==> config.mk <==
export PLATFORM = asap7
export DESIGN_NAME = packet_injector
export DESIGN_NICKNAME = d
export VERILOG_FILES = /design/src/rtl/packet_injector.sv
export SDC_FILE = /design/constraint.sdc
export NUM_CORES = 1
export LEC_CHECK = 0
export BUFFER_PORTS_ARGS = -buffer_cell BUFx4_ASAP7_75t_R
export CORE_MARGIN = 1.5
export CORE_UTILIZATION = 40
export CORNER = BC
export CTS_BUF_LIST = BUFx4_ASAP7_75t_R BUFx8_ASAP7_75t_R
export CTS_CLUSTER_DIAMETER = 20
export CTS_CLUSTER_SIZE = 40
export DETAILED_ROUTE_END_ITERATION = 10
export SETUP_SLACK_MARGIN = 30.0
export SLEW_MARGIN = 25
export SYNTH_ARGS = -nofsm -noshare
export SYNTH_HDL_FRONTEND = slang
export SYNTH_SLANG_ARGS = --single-unit
export TNS_END_PERCENT = 10
==> constraint.sdc <==
# times in ps, capacitances in fF
create_clock -name clk -period 345 [get_ports clk]
set_clock_uncertainty 5 [all_clocks]
set_input_delay 17.25 -clock clk [delete_from_list [all_inputs] [get_ports clk]]
set_output_delay 17.25 -clock clk [all_outputs]
set_load 1 [all_outputs]
==> src/rtl/packet_injector.sv <==
// packet_injector: transmit side of a router local port.
// Takes packet requests (destination x/y, length) from a core and emits HEAD/BODY/TAIL/HEADTAIL
// flits into the router LOCAL input port under credit flow control. Destinations outside the
// mesh are rejected with a one-cycle pkt_err_o pulse.
// MESH_SIZE_X and MESH_SIZE_Y must be at least 2. MAX_PKT_LEN must be at most 255.
//
// Ports:
//   clk, rst_n        clock, asynchronous active-low reset
//   pkt_valid_i       packet request valid (accepted when pkt_ready_o is high)
//   pkt_ready_o       injector idle and able to accept a request
//   pkt_x_dest_i      request destination x
//   pkt_y_dest_i      request destination y
//   pkt_len_i         request length in flits (0 is treated as 1, values above MAX_PKT_LEN clamp)
//   pkt_err_o         one-cycle pulse: request rejected (destination out of mesh)
//   flit_valid_o      flit present this cycle (one credit consumed)
//   flit_type_o       0=HEAD 1=BODY 2=TAIL 3=HEADTAIL
//   flit_x_dest_o     packet destination x
//   flit_y_dest_o     packet destination y
//   flit_payload_o    {pkt_id, flit_idx}
//   credit_i          one-cycle pulse: one downstream buffer slot freed
//   credit_err_o      sticky: credit returned while the counter was already full
module packet_injector #(
  parameter int unsigned MESH_SIZE_X = 5,
  parameter int unsigned MESH_SIZE_Y = 7,
  parameter int unsigned BUFFER_SIZE = 8,
  parameter int unsigned MAX_PKT_LEN = 8,
  localparam int unsigned DEST_ADDR_SIZE_X = $clog2(MESH_SIZE_X),
  localparam int unsigned DEST_ADDR_SIZE_Y = $clog2(MESH_SIZE_Y),
  localparam int unsigned LEN_W = $clog2(MAX_PKT_LEN + 1)
) (
  input  logic                        clk,
  input  logic                        rst_n,
  input  logic                        pkt_valid_i,
  output logic                        pkt_ready_o,
  input  logic [DEST_ADDR_SIZE_X-1:0] pkt_x_dest_i,
  input  logic [DEST_ADDR_SIZE_Y-1:0] pkt_y_dest_i,
  input  logic [LEN_W-1:0]            pkt_len_i,
  output logic                        pkt_err_o,
  output logic                        flit_valid_o,
  output logic [1:0]                  flit_type_o,
  output logic [DEST_ADDR_SIZE_X-1:0] flit_x_dest_o,
  output logic [DEST_ADDR_SIZE_Y-1:0] flit_y_dest_o,
  output logic [15:0]                 flit_payload_o,
  input  logic                        credit_i,
  output logic                        credit_err_o
);

  localparam int unsigned CW = $clog2(BUFFER_SIZE + 1);

  localparam logic [1:0] FlitHead     = 2'd0;
  localparam logic [1:0] FlitBody     = 2'd1;
  localparam logic [1:0] FlitTail     = 2'd2;
  localparam logic [1:0] FlitHeadTail = 2'd3;

  typedef enum logic [0:0] {StIdle, StSend} state_e;

  state_e                      state_q, state_d;
  logic [CW-1:0]               credits_q, credits_d;
  logic [7:0]                  pkt_id_q, pkt_id_d;
  logic [7:0]                  idx_q, idx_d;
  logic [LEN_W-1:0]            len_q, len_d;
  logic [DEST_ADDR_SIZE_X-1:0] x_q, x_d;
  logic [DEST_ADDR_SIZE_Y-1:0] y_q, y_d;

  logic                        fv_q, fv_d;
  logic [1:0]                  ft_q, ft_d;
  logic [DEST_ADDR_SIZE_X-1:0] fx_q, fx_d;
  logic [DEST_ADDR_SIZE_Y-1:0] fy_q, fy_d;
  logic [15:0]                 fp_q, fp_d;
  logic                        pkt_err_q, pkt_err_d;
  logic                        credit_err_q, credit_err_d;

  logic             send;
  logic             dest_bad;
  logic             last;
  logic [LEN_W-1:0] len_eff;
  logic [7:0]       len_ext;

  // Zero-extend before comparing so power-of-two mesh sizes still compare correctly.
  assign dest_bad = (32'(pkt_x_dest_i) >= MESH_SIZE_X) || (32'(pkt_y_dest_i) >= MESH_SIZE_Y);
  assign len_ext  = 8'(len_q);
  assign last     = (idx_q + 8'd1) == len_ext;

  always_comb begin
    len_eff = pkt_len_i;
    if (pkt_len_i == '0) begin
      len_eff = LEN_W'(1);
    end else if (32'(pkt_len_i) > MAX_PKT_LEN) begin
      len_eff = LEN_W'(MAX_PKT_LEN);
    end
  end

  always_comb begin
    state_d      = state_q;
    credits_d    = credits_q;
    pkt_id_d     = pkt_id_q;
    idx_d        = idx_q;
    len_d        = len_q;
    x_d          = x_q;
    y_d          = y_q;
    fv_d         = 1'b0;
    ft_d         = FlitHead;
    fx_d         = '0;
    fy_d         = '0;
    fp_d         = '0;
    pkt_err_d    = 1'b0;
    credit_err_d = credit_err_q;
    send         = 1'b0;

    unique case (state_q)
      StIdle: begin
        if (pkt_valid_i) begin
          if (dest_bad) begin
            pkt_err_d = 1'b1;
          end else begin
            x_d     = pkt_x_dest_i;
            y_d     = pkt_y_dest_i;
            len_d   = len_eff;
            idx_d   = 8'd0;
            state_d = StSend;
          end
        end
      end
      StSend: begin
        // Sending depends only on the registered count, so a credit returned at zero
        // unblocks transmission one cycle later.
        if (credits_q != '0) begin
          send  = 1'b1;
          fv_d  = 1'b1;
          fx_d  = x_q;
          fy_d  = y_q;
          fp_d  = {pkt_id_q, idx_q};
          if (len_q == LEN_W'(1)) begin
            ft_d = FlitHeadTail;
          end else if (idx_q == 8'd0) begin
            ft_d = FlitHead;
          end else if (last) begin
            ft_d = FlitTail;
          end else begin
            ft_d = FlitBody;
          end
          idx_d = idx_q + 8'd1;
          if (last) begin
            pkt_id_d = pkt_id_q + 8'd1;
            state_d  = StIdle;
          end
        end
      end
      default: state_d = StIdle;
    endcase

    if (send && !credit_i) begin
      credits_d = credits_q - CW'(1);
    end else if (!send && credit_i) begin
      if (credits_q == CW'(BUFFER_SIZE)) begin
        credit_err_d = 1'b1;
      end else begin
        credits_d = credits_q + CW'(1);
      end
    end
  end

  always_ff @(posedge clk or negedge rst_n) begin
    if (!rst_n) begin
      state_q      <= StIdle;
      credits_q    <= CW'(BUFFER_SIZE);
      pkt_id_q     <= '0;
      idx_q        <= '0;
      len_q        <= '0;
      x_q          <= '0;
      y_q          <= '0;
      fv_q         <= 1'b0;
      ft_q         <= '0;
      fx_q         <= '0;
      fy_q         <= '0;
      fp_q         <= '0;
      pkt_err_q    <= 1'b0;
      credit_err_q <= 1'b0;
    end else begin
      state_q      <= state_d;
      credits_q    <= credits_d;
      pkt_id_q     <= pkt_id_d;
      idx_q        <= idx_d;
      len_q        <= len_d;
      x_q          <= x_d;
      y_q          <= y_d;
      fv_q         <= fv_d;
      ft_q         <= ft_d;
      fx_q         <= fx_d;
      fy_q         <= fy_d;
      fp_q         <= fp_d;
      pkt_err_q    <= pkt_err_d;
      credit_err_q <= credit_err_d;
    end
  end

  assign pkt_ready_o    = (state_q == StIdle);
  assign pkt_err_o      = pkt_err_q;
  assign flit_valid_o   = fv_q;
  assign flit_type_o    = ft_q;
  assign flit_x_dest_o  = fx_q;
  assign flit_y_dest_o  = fy_q;
  assign flit_payload_o = fp_q;
  assign credit_err_o   = credit_err_q;

endmodule
# ---- After elaboration in Yosys (flattened, before gate mapping)
# Index checks and enable logic that the tools add are counted.
dict set report op_classes {
  n_reduce_logical 14
  add_sub_neg 4
  muxes 30
  n_eq_ne 7
  n_bitwise 3
  n_lt_le_gt_ge 3
}
# op count
set ops {}
lappend ops {{2-to-1 mux 16 bit} 2}
lappend ops {{2-to-1 mux 8 bit} 3}
lappend ops {{2-to-1 mux 4 bit} 5}
lappend ops {{adder 8 x 1 -> 8 bit (second input constant)} 2}
lappend ops {{case mux 8 bit (2 select lines)} 1}
lappend ops {{2-to-1 mux 3 bit} 4}
lappend ops {{AND reduction 3 bit} 4}
lappend ops {{2-to-1 mux 2 bit} 5}
lappend ops {{2-to-1 mux 1 bit} 9}
lappend ops {{== test 8 x 4 -> 1 bit} 1}
lappend ops {{logical NOT 8 bit} 1}
lappend ops {{>= comparator 3 bit (second input constant)} 2}
lappend ops {{!= test 2 bit (second input constant)} 3}
lappend ops {{adder 4 x 1 -> 4 bit (second input constant)} 1}
lappend ops {{== test 4 x 1 -> 1 bit (second input constant)} 1}
lappend ops {{== test 4 bit (second input constant)} 1}
lappend ops {{> comparator 4 bit (second input constant)} 1}
lappend ops {{logical NOT 4 bit} 1}
lappend ops {{nonzero test 4 bit} 1}
lappend ops {{subtractor 4 x 1 -> 4 bit (second input constant)} 1}
lappend ops {{inverter 1 bit} 3}
lappend ops {{logical AND 1 bit} 2}
lappend ops {{logical NOT 1 bit} 2}
lappend ops {{!= test 2 x 1 -> 1 bit (second input constant)} 1}
lappend ops {{4 further kinds} 4}
dict set report totals {
  inputBits 14
  ff_bits 58
  word_cells 75
  out_inout_bits 28
}

# ---- Depth between registers and ports, before layout
# Gate-level depths: netlist of run 1.
dict set report depth {
  word_depth 7
  ltp_mapped 9
  mapped_depth_nobuf 7
}

# ---- Least setup slack after synthesis of run 1
# OpenSTA, ideal clock, no wires.
dict set report synth_path {
  path_type {register to register}
  start {reg idx_q[0]}
  end {reg pkt_id_q[6]}
  stages_incl_launch_ff 10
  n_path_buf 3
  path_slack_ps 79.6
  required_ps 325.3
  setup_time_ps 14.7
  period_less_slack_ps 265.4
  arrival_time_ps 245.7
  cell_sequence {DFFASRHQNx1 BUFx6f OR4x1 BUFx6f OR4x1 AO21x1 OR4x1 BUFx6f OR5x1 XOR2x2}
}
dict set report synth_via {
  elab_chain_cells 3
}
# element line
set synth_rtl {}
lappend synth_rtl {{from (decl)} 60} ;# logic [7:0] idx_q, idx_d;
lappend synth_rtl {{from (signal assigned)} 183} ;# idx_q <= idx_d;
lappend synth_rtl {{adder 8 x 1 -> 8 bit} 82} ;# assign last = (idx_q + 8'd1) == len_ext;
lappend synth_rtl {{== test 8 x 4 -> 1 bit} 82}
lappend synth_rtl {{AND reduction 3 bit (no line)} n/a}
lappend synth_rtl {{to (signal assigned)} 182} ;# pkt_id_q <= pkt_id_d;
lappend synth_rtl {{to (decl)} 59} ;# logic [7:0] pkt_id_q, pkt_id_d;
# No other way between the ends.
# A chain may end at the register's enable or synchronous reset.

# ---- Final worst setup path of run 1
# Ends and elaborated chain as after synthesis.

==> results.md, run 1 <==
* Run status: completed
* Worst hold margin at 1.58 ps
* Number of buffers created by CTS at 9
* Die width at 13.0 um
* MaxCap Viol Count at 0
* DRC errors left at 0
* Synthesis-to-finish area growth at 26.5%
* Cell Pwr Density at 20800 nW/um2
* First-pass iteration count of the detailed router at 2
* Vias per std cell at 5.44
* Setup crit end kind: register
* Launching element type of the critical path: register
* Share of post-route cells with drive strength above 1 at 31.2%
* Ant. Diodes at 0
* Crit Path Max Fanout at 10
* R2r setup slk at between 40 and 50 ps
* Kind of critical path: register to register
* Tcrit/Tclk final at 85.5%
* Post-CTS setup buffer count at 0
* Hold Path Class: input pin to async pin
* Clock tree buffer depth at 2
* Cts repair resizes at 0
* Footprint of the multi-input gates at 14.8 um2
* Routed WL at 618 um
* Top-count cell post-synth: DFFASRHQNx1
* Slew @ Worst Pin at 103 ps
* PortBufs at ~40
* Chip Height at 13.0 um
* Final core utilization at 52.2%
* # H-tree levels at 3
* Max-slew headroom at 67.9%
* Leakage at 23.2 nW
* Gate Count Post-Synth at 263
* Tot Pwr at 1.05 mW
* Core Area at 96.6 um2
* Syn. warnings at 1
* Worst R2R End: pkt_id_q[6]
* Initial Util at 41.3%
* Slew Viols, Final at 0
* Seq. cell area at between 20 and 25 um2
* Cell area after layout at 50.4 um2
* Post-synth top area cell: DFFASRHQNx1
* First-pass GRT wire length at approximately 1100 um
* Sequential cell area fraction in the yosys report at 55.2%
* Final Non-Filler Cells at 457
* CTS tree: built
* GRT Util Overall at a little under 5%
* Clock root buffer: BUFx4
* Die area at 168 um2
* Vias in the first global route at between 2000 and 2500
* Critical path arrival at 321 ps
* Ys async rst share at 100%
* Synth top area share at 55.2%
* Setup TNS at 0 ps
* Remaining global-route overflow at 0
* Clock Pin Slew Worst Setup and Hold Paths at 14 ps
* Synth cell count leaders: DFFASRHQNx1 (58), INVx1 (43), NOR2x1 (30)
* Routed len/inst at approximately 1.4 um
* RSZ-0062 raised after global routing: no
* Max frequency at 3.39 GHz
* Critical path required time at 371 ps
* Synth unique cells at 25
* Setup violators final at 0
* Final hold viol count at 0
* Area contributors post-synth: DFFASRHQNx1 (55%), NOR2x1 (6.6%), AO21x1 (4.8%)
* Clock latency on the worst-skew pair at 45 ps
* DP Wirelength at 447 um
* RePlAce Congestion at 0.515
* Mean Syn Cell Area at 0.152 um2
* Num ports at 42
* Rows at 36
* Post-Syn Area at about 40 um2
* Pre-CTS setup slack at about 54 ps
* Final setup margin at 49.9 ps
* Yosys reg bits at 58
* Clock sinks at 58
* Placed Cells incl. Taps at 421
* Final nets at 395
* Via count at between 2000 and 2500
* DP Area at 47.5 um2
* # fillers at 530
* Main flop type after synthesis: DFFASRHQNx1
* Final worst path period need at 295 ps
* Worst R2R Path Depth at 6
* Worst r2r src: idx_q[0]
* Largest net degree at the start of global routing at 48
* First-iteration detailed-routing DRC count at 68
* DRT antenna net count at 0
* Maximum vdd drop at 6380 uV
* Count of hold buffers inserted by post-cts repair at 21
==> per-layer routing <==
| metal | vias to the layer above | global-route usage (%) | wire (um) |
|---|---|---|---|
| M1 | 1009 | - | - |
| M6 | 0 | 0 | 0 |
| M7 | - | 0 | 0 |
| M3 | 99 | 9.51 | 285 |
| M5 | 0 | 2.20 | 24 |
| M4 | 26 | 1.88 | 47 |
| M2 | 1350 | 10.8 | 260 |
==> kinds of logic after synthesis <==
group | after synthesis | share of synthesized area [%]
simple gates | 89 | 20.4
flops | 58 | 55.2
buf+inv | 56 | 7.68
compound gates | 47 | 11.8
xor+xnor | 12 | 4.83
other cells | 1 | 0.110
==> worst max-delay path: stages (launching register included) <==
cell	delay, ps
DFFASRHQNx1	61
OR4x1	51
OR4x1	32
AO21x1	17
OR4x1	48
OR5x1	40
XOR2x2	25
==> how the worst max path moves through the flow <==
stage / from / end / slack, ps / cells after the start
floorplan: idx_q[0] / pkt_id_q[6] / 80 / 9
global placement: idx_q[0] / pkt_id_q[6] / 56 / 6
detailed placement: idx_q[0] / pkt_id_q[6] / 54 / 6
CTS: idx_q[0] / pkt_id_q[6] / 51 / 6
global route: idx_q[0] / pkt_id_q[6] / 42 / 6
finish: idx_q[0] / pkt_id_q[6] / 50 / 6
==> layout make-up <==
class                           instances  area share (%)
Tie cell                               58            5.03
Sequential cell                        58            43.6
Clock buffer                            9            1.82
Multi-Input combinational cell        148            29.3
Timing Repair Buffer                   63            11.5
Clock inverter                          6           0.810
Inverter                               43            3.73
Tap cell                               72            4.17
==> report_power, final <==
part           internal, mW  total [mW]  leakage [nW]  switching, mW
clock                0.0695       0.163         0.946         0.0933
combinational         0.260       0.478          16.0          0.219
sequential            0.326       0.407          6.32         0.0818
total                 0.655        1.05          23.2          0.394
==> placed cells by master, fill, tap and decap left out <==
| master | instances |
|---|---|
| NOR2x1 | 30 |
| DFFASRHQNx1 | 58 |
| BUFx3 | 1 |
| TIEHIx1 | 58 |
| OAI21x1 | 11 |
| OR2x2 | 5 |
| OA211x2 | 1 |
| INVx1 | 43 |
| AND2x2 | 14 |
| XOR2x2 | 7 |
| AND4x1 | 1 |
| AND3x1 | 7 |
| OR3x1 | 12 |
| OR5x1 | 1 |
| XNOR2x2 | 5 |
| BUFx4 | 50 |
| OR4x1 | 9 |
| AND5x1 | 1 |
| AO32x1 | 1 |
| BUFx2 | 21 |
| NAND3x1 | 2 |
| NAND2x1 | 7 |
| AO21x1 | 22 |
| INVx2 | 3 |
| INVx4 | 1 |
| AOI21x1 | 2 |
| INVx3 | 2 |
| OA21x2 | 10 |
==> sequential cells by signal (all words and copies together) (netlist names) <==
register	flops
credit_err_o	1
credits_q	4
flit_payload_o	16
flit_type_o	2
flit_valid_o	1
flit_x_dest_o	3
flit_y_dest_o	3
idx_q	8
len_q	4
pkt_err_o	1
pkt_id_q	8
state_q	1
x_q	3
y_q	3
Power figures use the tool's default switching activity.
==> run 2, diff against run 1 <==
CORE_UTILIZATION = 42   (was 40)
==> run 2 against run 1 <==
- critical path depth is the same
- die area shrank 3.7%
- global-route usage grew 0.055 points
- combinational power is essentially flat
- largest power group unchanged
- highest routed layer unchanged
==> results.md, run 2 (synthesis gave the netlist of run 1 again) <==
* Final hold viol count at 0 (unchanged)
* Setup violators final at 0 (unchanged)
* Num ports at 42 (unchanged)
* DRC errors left at 0 (unchanged)
* Clock tree buffer depth at 2 (unchanged)
* Routed len/inst at 1.38 um (was 1.35 um)
* Via count at 2529 (was 2484)
* Kind of critical path: register to register (unchanged)
* Clock latency on the worst-skew pair at 45 ps (about the same)
* Die width at 12.7 um (was 13.0 um)
* Largest net degree at the start of global routing at 53 (was 48)
* R2r setup slk at 47 ps (was 50 ps)
* Clock Pin Slew Worst Setup and Hold Paths at 15 ps (was 14 ps)
* Remaining global-route overflow at 0 (unchanged)
* Routed WL at 628 um (was 618 um)
* Max reg flops at 16 (unchanged)
* First-pass iteration count of the detailed router at 3 (was 2)
* Worst r2r src: idx_q[0] (unchanged)
* Vias per std cell at 5.55 (was 5.44)
* Rows at 35 (was 36)
* Run status: completed (unchanged)
* Vias in the first global route at 2439 (was 2444)
* Chip Height at 12.7 um (was 13.0 um)
* Max-slew headroom at 59.7% (was 67.9%)
* Clock root buffer: BUFx4 (unchanged)
* First-iteration detailed-routing DRC count at 43 (was 68)
* Die area at 162 um2 (was 168 um2)
* Number of buffers created by CTS at 9 (unchanged)
* Final core utilization at 54.9% (was 52.2%)
* DP Wirelength at 449 um (was 447 um)
* Critical path startpoint: idx_q[0] (unchanged)
* Cell Pwr Density at 20900 nW/um2 (was 20800 nW/um2)
* Setup crit end kind: register (unchanged)
* Synthesis-to-finish area growth at 26.5% (about the same)
* M2 Wirelength at 250 um (was 260 um)
* Tcrit/Tclk final at 86.5% (was 85.5%)
* Max frequency at 3.35 GHz (was 3.39 GHz)
* Maximum vdd drop at 5810 uV (was 6380 uV)
* Crit Path Max Fanout at 10 (unchanged)
* RePlAce Congestion at 0.507 (was 0.515)
* Routed wl M3 at 305 um (was 285 um)
* Tot Pwr at 1.05 mW (about the same)
* Core Area at 91.9 um2 (was 96.6 um2)
* GRT Util Overall at 5.00% (was 4.95%)
* Share of post-route cells with drive strength above 1 at 31.3% (was 31.2%)
* MaxCap Viol Count at 0 (unchanged)
* Clock sinks at 58 (unchanged)
* CTS tree: built (unchanged)
* Worst hold margin at 0.711 ps (was 1.58 ps)
* Launching element type of the critical path: register (unchanged)
* Initial Util at 43.4% (was 41.3%)
* Ant. Diodes at 0 (unchanged)
* RSZ-0062 raised after global routing: no (unchanged)
* First-pass GRT wire length at 1080 um (about the same)
* Leakage at 23.3 nW (was 23.2 nW)
* Hold Path Class: input pin to async pin (unchanged)
* Critical path required time at 371 ps (about the same)
* Critical path arrival at 324 ps (was 321 ps)
* Slew Viols, Final at 0 (unchanged)
* Final nets at 395 (unchanged)
* Slew @ Worst Pin at 129 ps (was 103 ps)
* Post-CTS setup buffer count at 0 (unchanged)
* Routed wl M4 at 57 um (was 47 um)
* Setup TNS at 0 ps (unchanged)
* DRT antenna net count at 0 (unchanged)
* PortBufs at 41 (unchanged)
* # H-tree levels at 3 (unchanged)
* Cts repair resizes at 0 (unchanged)
* Final worst path period need at 298 ps (was 295 ps)
* Most frequent cells in the layout: DFFASRHQNx1 (58), TIEHIx1 (58), BUFx4 (51) (was DFFASRHQNx1 (58), TIEHIx1 (58), BUFx4 (50))
run 2: report_power, final:
part           internal (mW)  switching (mW)
combinational          0.259           0.219
sequential             0.326          0.0818
clock                 0.0756          0.0932
run 2: worst max-delay path, stage by stage (launching register included):
cell	delay [ps]
DFFASRHQNx1	62
OR4x1	51
OR4x1	32
AO21x1	18
OR4x1	48
OR5x1	40
XOR2x2	25
run 2: layout make-up:
cell class | count | area (um2)
multi-input combinational | 148 | 14.8
clock inverter | 6 | 0.394
clock buffer | 10 | 1.02
sequential | 58 | 22.0
tap | 70 | 2.04
fill | 489 | 41.4
timing repair buffer | 63 | 5.80
tie | 58 | 2.54
inverter | 43 | 1.88
run 2: final timing paths:
check / end / depth (start not counted)
max: pkt_id_q[6] / 6
min: idx_q[5] / 3
max reg2reg: pkt_id_q[6] / 6
min reg2reg: credit_err_o / 1
max in group asynchronous: len_q[3] / 4
min in group clk: credit_err_o / 4
run 2: repair_timing:
item	CTS	global route
hold endpoints to repair	68	0
hold buffers	21	0
setup endpoints to repair	0	0
run 2: routing by layer:
metal | up-vias | share of wire (%) | global-route usage [%]
M1 | 1010 | - | -
M2 | 1387 | 40 | 10.8
M3 | 107 | 49 | 9.80
M4 | 25 | 9.1 | 2.19
M5 | 0 | 2.4 | 1.77
M6 | 0 | 0 | 0
M7 | - | 0 | 0
run 2: stage by stage:
stage	cell area, um2	std cells	worst slack (ps)
2_1_floorplan	42.3	320	79.6
3_3_place_gp	47.5	419	55.5
3_5_place_dp	47.5	419	52.4
4_1_cts	50.4	456	48.1
5_1_grt	50.4	456	41.8
6_report	50.4	456	46.7
==> run 3, diff against run 2 <==
HOLD_SLACK_MARGIN = 2.0   (was default)
==> run 3 against run 2 <==
- combinational power about the same
- via count increased by 1.3%
- routed wire length grew 1.3%
- critical path depth is the same
- total power increased by 0.14%
- worst hold slack better by 6.8 ps
- core utilization up 0.24 points
- maximum frequency is essentially flat
==> results.md, run 3 (synthesis gave the netlist of run 1 again) <==
* Run status: completed (unchanged)
* Clock root buffer: BUFx4 (unchanged)
* # H-tree levels at 3 (unchanged)
* CTS tree: built (unchanged)
* Synthesis-to-finish area growth at 27.1% (was 26.5%)
* Core Area at 91.9 um2 (unchanged)
* Clock Pin Slew Worst Setup and Hold Paths at 15 ps (about the same)
* Final nets at 398 (was 395)
* Launching element type of the critical path: register (unchanged)
* Routed WL at 636 um (was 628 um)
* Clock sinks at 58 (unchanged)
* Cell mode on critical path: OR4x1 (unchanged)
* Hold Path Class: input pin to register (was input pin to async pin)
* # fillers at 490 (was 489)
* Vias in the first global route at 2448 (was 2439)
* Slew @ Worst Pin at 104 ps (was 129 ps)
* Net switching power at 0.395 mW (was 0.394 mW)
* Tcrit/Tclk final at 86.4% (was 86.5%)
* Comb pwr share at 45.4% (about the same)
* Routed len/inst at 1.39 um (was 1.38 um)
* Chip Height at 12.7 um (unchanged)
* Post-CTS setup buffer count at 0 (unchanged)
* Max reg flops at 16 (unchanged)
* Setup violators final at 0 (unchanged)
* Clock latency on the worst-skew pair at 45 ps (about the same)
* Num ports at 42 (unchanged)
* Placed Cells incl. Taps at 419 (unchanged)
* Int Power at 0.661 mW (about the same)
* Slew Viols, Final at 0 (unchanged)
* Share of post-route cells with drive strength above 1 at 31.9% (was 31.3%)
* Crit Path Max Fanout at 10 (unchanged)
* Critical Path, Cell by Cell: OR4x1 -> OR4x1 -> AO21x1 -> OR4x1 -> OR5x1 -> XOR2x2 (unchanged)
* Cell Pwr Density at 20900 nW/um2 (about the same)
* RSZ-0062 raised after global routing: no (unchanged)
* RePlAce Congestion at 0.507 (unchanged)
* Max frequency at 3.35 GHz (about the same)
* First-pass iteration count of the detailed router at 3 (unchanged)
* Ant. Diodes at 0 (unchanged)
* Largest net degree at the start of global routing at 33 (was 53)
* Number of buffers created by CTS at 9 (unchanged)
* Setup TNS at 0 ps (unchanged)
* Sequential share of power at 38.6% (about the same)
* Setup crit end kind: register (unchanged)
* Kind of critical path: register to register (unchanged)
* Most frequent cells in the layout: DFFASRHQNx1 (58), TIEHIx1 (58), BUFx4 (51) (unchanged)
* Largest stage delay on the critical path at 62 ps (about the same)
* Remaining global-route overflow at 0 (unchanged)
* DRT antenna net count at 0 (unchanged)
* Max-slew headroom at 67.5% (was 59.7%)
* Final hold viol count at 0 (unchanged)
* Rows at 35 (unchanged)
* Critical path required time at 371 ps (about the same)
* Initial Util at 43.4% (unchanged)
* CP max-delay cell: DFFASRHQNx1 (unchanged)
* Vias per std cell at 5.58 (was 5.55)
* GRT Util Overall at 5.00% (unchanged)
* First-iteration detailed-routing DRC count at 55 (was 43)
* Die width at 12.7 um (unchanged)
* DP Wirelength at 449 um (unchanged)
* First-pass GRT wire length at 1090 um (was 1080 um)
* Sw Ratio at 37.4% (about the same)
* Clock tree buffer depth at 2 (unchanged)
* MaxCap Viol Count at 0 (unchanged)
* Via count at 2563 (was 2529)
* Die area at 162 um2 (unchanged)
* Final Non-Filler Cells at 459 (was 456)
* Leakage at 23.4 nW (was 23.3 nW)
* Clk pwr share at 16.0% (about the same)
* Maximum vdd drop at 5830 uV (was 5810 uV)
* PortBufs at 41 (unchanged)
* Critical path arrival at 324 ps (about the same)
* Final worst path period need at 298 ps (about the same)
* DRC errors left at 0 (unchanged)
-- run 3: cell types whose count changed in the layout (fill, tap and decap cells not counted), sizes merged --
cell and delta:
BUF +3
-- run 3: worst paths after layout --
check | from | to | slack [ps] | cells after the start
worst max-delay path | idx_q[0] | pkt_id_q[6] | 47 | 6
worst min-delay path | pkt_valid_i | pkt_err_o | 8 | 3
worst max register to register | idx_q[0] | pkt_id_q[6] | 47 | 6
worst min register to register | credit_err_o | credit_err_o | 33 | 1
max in group asynchronous | rst_n | flit_y_dest_o[2] | 258 | 5
min in group asynchronous | rst_n | idx_q[1] | 9 | 4
-- run 3: per-stage QoR --
stage                     utilization (%)  hold WS (ps)  cell area (um2)  worst slack [ps]  power [mW]
after detailed placement             51.7          32.9             47.5              52.4       0.891
after CTS                            55.1          6.16             50.6              48.1        1.07
after floorplan                         -         -13.5             42.3              79.6       0.804
after global placement               51.7          32.5             47.5              55.5       0.887
final                                55.1          7.54             50.6              46.8        1.06
after global routing                 55.1          6.12             50.6              41.8        1.10
-- run 3: area by class of cell --
type / instances / area, um2 / area share, %
flip-flops and latches: 58 / 22.0 / 43.4
multi-input cells: 148 / 14.8 / 29.1
repair buffers: 66 / 6.02 / 11.9
tie cells: 58 / 2.54 / 5.01
well taps: 70 / 2.04 / 4.03
inverters: 43 / 1.88 / 3.71
clock buffers: 10 / 1.02 / 2.02
clock inverters: 6 / 0.394 / 0.777
-- run 3: power groups by stage --
| stage | sequential [mW] | clock, mW | combinational [mW] |
|---|---|---|---|
| floorplan | 0.382 | 0 | 0.423 |
| global placement | 0.413 | 0 | 0.474 |
| detailed placement | 0.414 | 0 | 0.477 |
| CTS | 0.408 | 0.173 | 0.485 |
| global route | 0.414 | 0.180 | 0.506 |
| finish | 0.407 | 0.169 | 0.480 |
-- run 3: timing repair --
item,CTS,global route
endpoints found under the hold margin,70,0
gates resized for setup,0,0
hold buffers,24,0
setup endpoints to repair,0,0
-- run 3: per-layer routing --
metal	routed length [um]	global-route usage (%)
M5	16	1.77
M4	58	2.19
M6	0	0
M7	0	0
M2	253	10.8
M3	306	9.80
-- run 3: critical path: cells and delay by family, from the launching register on --
| kind | cells | cell delay (ps) |
|---|---|---|
| XOR/XNOR | 1 | 25 |
| AND/OR/NAND/NOR | 4 | 171 |
| flip-flops | 1 | 62 |
| AO/OA/AOI/OAI | 1 | 18 |
